--- src/rtl/otter_cu_fsm.sv ---
//------------------------------------------------------------------------------
// otter_cu_fsm : multicycle control FSM for the OTTER core
// Rev 1.0 - initial release
//------------------------------------------------------------------------------
`default_nettype none

module otter_cu_fsm #(
  parameter int INSTRET_W = 32
) (
  input  logic                 CLK,
  input  logic                 RST,
  input  logic                 INTR,
  input  logic                 MIE,
  input  logic [6:0]           IR_OPCODE,
  input  logic [2:0]           IR_FUNCT,
  output logic                 PC_WRITE,
  output logic                 PC_RST,
  output logic                 REG_WRITE,
  output logic                 MEM_RDEN1,
  output logic                 MEM_RDEN2,
  output logic                 MEM_WE2,
  output logic                 CSR_WE,
  output logic                 INT_TAKEN,
  output logic                 MRET_EXEC,
  output logic [INSTRET_W-1:0] INSTRET
);

  localparam logic [6:0] c_OP_LOAD   = 7'b0000011;
  localparam logic [6:0] c_OP_STORE  = 7'b0100011;
  localparam logic [6:0] c_OP_BRANCH = 7'b1100011;
  localparam logic [6:0] c_OP_OP     = 7'b0110011;
  localparam logic [6:0] c_OP_OPIMM  = 7'b0010011;
  localparam logic [6:0] c_OP_LUI    = 7'b0110111;
  localparam logic [6:0] c_OP_AUIPC  = 7'b0010111;
  localparam logic [6:0] c_OP_JAL    = 7'b1101111;
  localparam logic [6:0] c_OP_JALR   = 7'b1100111;
  localparam logic [6:0] c_OP_SYSTEM = 7'b1110011;

  localparam logic [INSTRET_W-1:0] c_ONE = {{(INSTRET_W-1){1'b0}}, 1'b1};

  typedef enum logic [2:0] {
    ST_INIT  = 3'd0,
    ST_FETCH = 3'd1,
    ST_EXEC  = 3'd2,
    ST_WB    = 3'd3,
    ST_INTR  = 3'd4
  } state_t;

  state_t                 state_q;
  state_t                 state_d;
  logic [INSTRET_W-1:0]   instret_q;
  logic                   w_complete;
  logic                   w_is_load;

  assign w_is_load = (IR_OPCODE == c_OP_LOAD);

  // Loads retire at WB; every other instruction retires in EXEC.
  assign w_complete = ((state_q == ST_EXEC) && !w_is_load) || (state_q == ST_WB);

  always_comb begin
    state_d   = ST_INIT;
    PC_WRITE  = 1'b0;
    PC_RST    = 1'b0;
    REG_WRITE = 1'b0;
    MEM_RDEN1 = 1'b0;
    MEM_RDEN2 = 1'b0;
    MEM_WE2   = 1'b0;
    CSR_WE    = 1'b0;
    INT_TAKEN = 1'b0;
    MRET_EXEC = 1'b0;

    case (state_q)
      ST_INIT: begin
        PC_RST  = 1'b1;
        state_d = ST_FETCH;
      end

      ST_FETCH: begin
        MEM_RDEN1 = 1'b1;
        state_d   = ST_EXEC;
      end

      ST_EXEC: begin
        state_d = (INTR && MIE) ? ST_INTR : ST_FETCH;
        case (IR_OPCODE)
          c_OP_LOAD: begin
            MEM_RDEN2 = 1'b1;
            state_d   = ST_WB;
          end
          c_OP_STORE: begin
            MEM_WE2  = 1'b1;
            PC_WRITE = 1'b1;
          end
          c_OP_BRANCH: begin
            PC_WRITE = 1'b1;
          end
          c_OP_OP, c_OP_OPIMM, c_OP_LUI, c_OP_AUIPC, c_OP_JAL, c_OP_JALR: begin
            PC_WRITE  = 1'b1;
            REG_WRITE = 1'b1;
          end
          c_OP_SYSTEM: begin
            PC_WRITE = 1'b1;
            if (IR_FUNCT != 3'b000) begin
              REG_WRITE = 1'b1;
              CSR_WE    = 1'b1;
            end else begin
              MRET_EXEC = 1'b1;
            end
          end
          default: begin
            // Unknown opcodes are skipped but still retire.
            PC_WRITE = 1'b1;
          end
        endcase
      end

      ST_WB: begin
        REG_WRITE = 1'b1;
        PC_WRITE  = 1'b1;
        state_d   = (INTR && MIE) ? ST_INTR : ST_FETCH;
      end

      ST_INTR: begin
        INT_TAKEN = 1'b1;
        PC_WRITE  = 1'b1;
        state_d   = ST_FETCH;
      end

      default: begin
        state_d = ST_INIT;
      end
    endcase
  end

  always_ff @(posedge CLK) begin
    if (RST) begin
      state_q   <= ST_INIT;
      instret_q <= '0;
    end else begin
      state_q <= state_d;
      if (w_complete) begin
        instret_q <= instret_q + c_ONE;
      end
    end
  end

  assign INSTRET = instret_q;

endmodule

`default_nettype wire
--- config.mk ---
export PLATFORM = asap7
export DESIGN_NAME = otter_cu_fsm
export DESIGN_NICKNAME = d
export VERILOG_FILES = /design/src/rtl/otter_cu_fsm.sv
export SDC_FILE = /design/constraint.sdc
export NUM_CORES = 1
export LEC_CHECK = 0
export ABC_AREA = 1
export BUFFER_PORTS_ARGS = -buffer_cell BUFx2_ASAP7_75t_R
export CELL_PAD_IN_SITES_DETAIL_PLACEMENT = 0
export CELL_PAD_IN_SITES_GLOBAL_PLACEMENT = 1
export CORE_ASPECT_RATIO = 1.75
export CORE_UTILIZATION = 40
export CORNER = TC
export CTS_BUF_LIST = BUFx2_ASAP7_75t_R BUFx4_ASAP7_75t_R BUFx8_ASAP7_75t_R
export DETAILED_ROUTE_END_ITERATION = 6
export PLACE_DENSITY_LB_ADDON = 0.1
export SYNTH_ARGS = -nofsm -noshare
export SYNTH_HDL_FRONTEND = slang
export SYNTH_SLANG_ARGS = --single-unit
--- constraint.sdc ---
# times in ps, capacitances in fF
create_clock -name CLK -period 260 [get_ports CLK]
set_clock_uncertainty 10 [all_clocks]
set_input_delay 52 -clock CLK [delete_from_list [all_inputs] [get_ports CLK]]
set_output_delay 52 -clock CLK [all_outputs]
set_load 0.5 [all_outputs]
==> results of run 1 <==
[worst register-to-register path: stages (launching register included)]
cell and delay, ps:
DFFHQNx1 67, NAND2x1 23, NOR3x1 17, BUFx3 22, AOI21x1 14, BUFx3 20, BUFx6f 21, BUFx12f 20
BUFx12f 19, NAND2x2 14, NOR2x1 17, OA21x2 23
[report_power, final]
group / total [uW] / switching (uW) / internal, uW / leakage (uW)
logic: 65.5 / 33.1 / 32.4 / 0.0445
clock network: 98.8 / 55.4 / 43.3 / 0.000784
registers: 162 / 1.89 / 160 / 0.00767
total: 327 / 90.4 / 236 / 0.0529
[cell usage in the layout (no fill, tap or decap), types with 3 or more instances in the layout]
cell	instances
NAND2x2	12
INVx1	43
BUFx4	5
BUFx2	47
OA21x2	7
OR3x1	3
NAND2x1	45
AND2x4	5
AOI21x1	14
NAND3x1	5
AO21x1	9
BUFx6f	7
BUFx12f	4
BUFx3	58
DFFHQNx1	35
NAND3x2	7
NOR3x1	7
OAI21x1	19
NOR2x2	8
AND3x1	11
INVx2	7
AND2x2	25
XOR2x2	3
NOR2x1	69
[per-stage QoR]
stage | setup TNS [ps] | setup WS [ps]
floorplan | 0 | 2.92
global placement | -93.3 | -7.90
detailed placement | -140 | -11.6
CTS | -392 | -38.5
global route | -1047 | -44.0
finish | -791 | -35.8
[cell families (layout without fill, tap and decap cells)]
group                     after synthesis  after routing
buffers and inverters                  58            172
and+or+nand+nor                       201            201
DFF                                    35             35
xor gates and xnor gates                3              3
AOI/OAI and AO/OA                      52             52
[metal layers]
layer	GRT usage (%)	up-vias	share of wire, %
M7	0	-	0
M6	0	0	0
M5	2.99	0	4.1
M4	2.15	34	4.6
M3	19.9	90	60
M2	12.2	1598	31
M1	-	1303	-
[state kept, by name, indices dropped and copies added, names as in the netlist]
name     cells
INSTRET     32
state_q      3
[what timing repair did]
action | in CTS | in global routing
gates cloned | 1 | 0
setup buffers | 5 | 11
gates resized for setup | 20 | 44
endpoints found under the setup margin | 16 | 41
pin swaps | 8 | 29
[final cells by class]
class	count	area share (%)
repair buffers	114	19.2
multi-input cells	256	51.3
flip-flops and latches	35	18.8
clock buffers	7	1.21
inverters	50	4.30
well taps	94	5.05
clock inverters	1	0.107
[final timing paths]
kind,to,from,cells after the start
hold / removal,INSTRET[31]$_SDFFE_PP0P_,RST,2
setup reg to reg,INSTRET[5]$_SDFFE_PP0P_,state_q[0]$_SDFF_PP0_,11
hold reg to reg,INSTRET[26]$_SDFFE_PP0P_,INSTRET[26]$_SDFFE_PP0P_,2
setup / recovery,PC_WRITE,state_q[0]$_SDFF_PP0_,6
==> results by group, run 1 <==
Run status
  • Status: complete, but fails checks
  • Failing checks: setup timing

Final layout
  • Final non-filler cell total: 557
  • NumNets Final: 476
  • Filler cells: 595
  • Ant. Diodes: 0
  • Design area: 54.3 um2
  • Synthesis-to-layout area growth: 39.8%
  • Share of cells above drive strength 1: 42.5%
  • FF/Latch Area: 10.2 um2
  • Area of the multi-input gates: 27.9 um2
  • Fin util: 57.8%

Die
  • Die width: 9.45 um
  • Core area: 93.9 um2
  • I/O Pins: 55
  • FP Rows: 47
  • Die height: 15.0 um
  • Die area: 142 um2
  • Initial Util: 41.4%

Route
  • M2 Wirelength: 273 um
  • DRC viols: 0
  • Vias/cell: 5.43
  • Antenna viol nets, final: 0
  • Wire length on M3: 535 um
  • 1st-iter DRT viols: 15
  • Drt total wl: 887 um
  • Router iterations before antenna repair: 4
  • Drt wl/cell: 1.59 um
  • Routed wl M4: 41 um
  • Vias: 3025

Clock tree
  • Clock sinks: 35
  • Hold bufs inserted after CTS: 0
  • TritonCTS Buffers: 5
  • H-tree levels: 2
  • CTS tree: done
  • Clk Latency, worst-skew pair: 56 ps
  • Clock-pin slew on the worst setup and hold paths: 23 ps
  • Max Buffers Root-to-Sink: 2
  • Clock root cell: BUFx4

Placement
  • Gpl congestion: 0.554
  • DP Wirelength: 735 um
  • Port Buf Inserts: 54
  • Placed Cells: 533
  • Placement Cell Area: 48.8 um2

Worst setup path
  • Max incr delay on CP: 67 ps
  • Worst path cell trace: NAND2x1 > NOR3x1 > BUFx3 > AOI21x1 > AO21x1 > BUFx3
  • CP Class: flip-flop to output port
  • WP data required: 198 ps
  • Worst Setup End Kind: output port
  • WP buf/inv: 2
  • Crit-path most repeated cell: BUFx3
  • Critical path's slowest cell: DFFHQNx1
  • Worst setup SP type: flip-flop
  • CP Max Fanout: 3
  • Crit path DAT: 234 ps
  • CP delay by family, top: flip-flops
  • R2R setup slack: -35 ps

Logic synthesis
  • Top-area cell type share of the netlist area: 26.3%
  • Ys Warns: 1
  • Cell with the most instances after synthesis: NOR2x1
  • Synthesized Nets: 363
  • Adder-cell share of the synthesized area: 0%
  • Post-synthesis sequential area ratio: 26.3%
  • Post-synth top flop: DFFHQNx1
  • Yosys cell types: 27
  • Simple-gate area share of the yosys netlist: 50.1%
  • XOR/XNOR Fraction of Synth Area: 1.24%
  • Top post-synthesis cells by area: DFFHQNx1 (26%), NOR2x1 (16%), NAND2x1 (13%), AND2x2 (6.5%), OAI21x1 (5.7%)
  • Synthesized area: 38.8 um2
  • Post-synth top cells: NOR2x1 (73), NAND2x1 (56), INVx1 (48)
  • Post-synthesis register bit count: 35
  • Avg Inst Size Synth: 0.111 um2
  • Async set-reset flop share out of synthesis: 0%
  • Largest family of logic cells by synthesized area: simple AND/OR/NAND/NOR gates
  • Cells after Synth: 349
  • Compound-Gate Fraction of Synth Area: 14.9%
  • Area leader, netlist: DFFHQNx1

GRT
  • First-pass GRT wire length: 1390 um
  • Largest net degree at the start of global routing: 16
  • Vias in the first global route: 3081
  • All-Layer GR Usage: 7.84%
  • Overflow after GRT: 0

Timing
  • Final min period: 296 ps
  • Final setup viols: 34
  • Post-route setup slack: -35.8 ps
  • Fmax: 3380 MHz
  • RSZ-0062 raised after global routing: true
  • Worst-Margin Slew: 70.0 ps
  • Final worst-path cycle share: 114%
  • Endpoints failing hold: 0
  • Min Hold Slack: 8.66 ps
  • Slew Limit Fails: 0
  • Slew headroom: 78.1%

Job
  • Max cap viols: 0

Power
  • Lkg Pwr: 0.0529 uW
  • P per Cell Area: 6020 nW/um2
  • Total Power: 327 uW
  • Worst VDD drop: 1.88 mV

Min path
  • Hold/Removal Path Class: primary input to flip-flop
Note: power is estimated with default switching activity, not from simulation.
==> run 2, diff against run 1 <==
- CORE_ASPECT_RATIO: 1.75 -> 0.5
- CORE_MARGIN: default -> 1.2
==> results by group, run 2 (synthesis results as in run 1) <==
Run status
  • Status: complete, but fails checks
  • Failing checks: setup timing

Worst setup path
  • Worst Setup End Kind: output port
  • WP data required: 198 ps
  • Crit path DAT: 236 ps
  • R2R setup slack: -6 ps
  • CP Class: flip-flop to output port
  • CP Max Fanout: 4
  • Worst setup SP type: flip-flop

Die
  • FP Rows: 25
  • I/O Pins: 55
  • Core area: 93.7 um2
  • Die area: 153 um2
  • Die height: 9.37 um
  • Initial Util: 41.5%
  • Die width: 16.3 um

Timing
  • Slew headroom: 68.5%
  • Fin Setup TNS: -220 ps
  • Fmax: 3360 MHz
  • Worst-Margin Slew: 101 ps
  • Slew Limit Fails: 0
  • Endpoints failing hold: 0
  • RSZ-0062 raised after global routing: true
  • Final min period: 298 ps
  • Post-route setup slack: -38.0 ps
  • Final worst-path cycle share: 115%
  • Final setup viols: 15

GRT
  • M4 Use GR: 3.00%
  • Largest net degree at the start of global routing: 21
  • Top Usage Layer GRT: M2
  • First-pass GRT wire length: 1380 um
  • All-Layer GR Usage: 7.01%
  • GR Layer Usage M2: 15.3%
  • Overflow after GRT: 0
  • Vias in the first global route: 3027
  • Grt M3 use: 14.0%

Clock tree
  • Clock root cell: BUFx4
  • Max Buffers Root-to-Sink: 2
  • H-tree levels: 2
  • Hold bufs inserted after CTS: 0
  • Clk Latency, worst-skew pair: 56 ps
  • TritonCTS Buffers: 5
  • CTS tree: done
  • Clock sinks: 35
  • Clock-pin slew on the worst setup and hold paths: 23 ps

Final layout
  • Filler cells: 550
  • Ant. Diodes: 0
  • Synthesis-to-layout area growth: 36.0%
  • Commonest non-fill, non-tap cell in the layout: NOR2x1
  • Most frequent cells in the layout: NOR2x1 (70), BUFx3 (57), NAND2x1 (50)
  • Share of cells above drive strength 1: 41.2%
  • Max FFs per register: 32
  • Fin util: 56.4%
  • NumNets Final: 474

Power
  • P per Cell Area: 6590 nW/um2
  • Total Power: 348 uW
  • Lkg Pwr: 0.0526 uW
  • Worst VDD drop: 1.88 mV

Route
  • Antenna viol nets, final: 0
  • Drt total wl: 872 um
  • Vias: 3090
  • DRC viols: 0
  • Router iterations before antenna repair: 2
  • M2 Wirelength: 374 um
  • Routed wl M4: 67 um
  • Wire length on M3: 412 um
  • 1st-iter DRT viols: 18
  • Vias/cell: 6.05
  • Drt wl/cell: 1.71 um

Placement
  • Place WS: -10.4 ps
  • Gpl congestion: 0.555
  • DP Wirelength: 691 um
  • Port Buf Inserts: 54

Min path
  • Hold/Removal Path Class: primary input to flip-flop

Job
  • Max cap viols: 0
-- run 2: timing repair --
action	in CTS	in global routing
setup buffers	6	7
setup endpoints to repair	10	33
pin swaps	8	25
gates cloned	0	1
gates resized for setup	20	33
-- run 2: power breakdown --
part	internal, uW	switching, uW	total [uW]
Clock	64.1	56.6	121
Combinational	32.5	33.0	65.6
Sequential	160	1.57	162
Total	257	91.2	348
-- run 2: worst paths after layout --
check	to	depth (start not counted)	start
min	INSTRET[1]$_SDFFE_PP0P_	3	RST
min reg2reg	INSTRET[31]$_SDFFE_PP0P_	3	INSTRET[31]$_SDFFE_PP0P_
max reg2reg	INSTRET[14]$_SDFFE_PP0P_	10	state_q[1]$_SDFF_PP0_
max	REG_WRITE	5	state_q[1]$_SDFF_PP0_
-- run 2: area by class of cell --
type                       instances  area [um2]  share of cell area [%]
multi-input combinational        256        27.6                    52.3
clock buffer                       8       0.933                    1.77
sequential                        35        10.2                    19.3
tap                               50        1.46                    2.76
inverter                          50        2.30                    4.36
timing repair buffer             112        10.3                    19.5
-- run 2: metal layers --
layer | up-vias | part of all wire [%]
M6 | 0 | 0
M1 | 1298 | -
M5 | 0 | 2.1
M4 | 29 | 7.7
M3 | 122 | 47
M7 | - | 0
M2 | 1641 | 43
-- run 2: through the flow --
stage | instance area, um2 | cells | hold WS [ps]
2_1_floorplan | 38.9 | 349 | 51.2
3_3_place_gp | 47.6 | 489 | 62.6
3_5_place_dp | 47.6 | 489 | 63.7
4_1_cts | 49.7 | 503 | 16.6
5_1_grt | 52.8 | 511 | 16.6
6_report | 52.8 | 511 | 16.0
-- run 2: worst max-delay path, cell delays in order (launching register included) --
cell and delay [ps]:
DFFHQNx1 60, INVx2 17, NAND2x2 14, OR4x1 50
OAI22x1 19, BUFx3 20
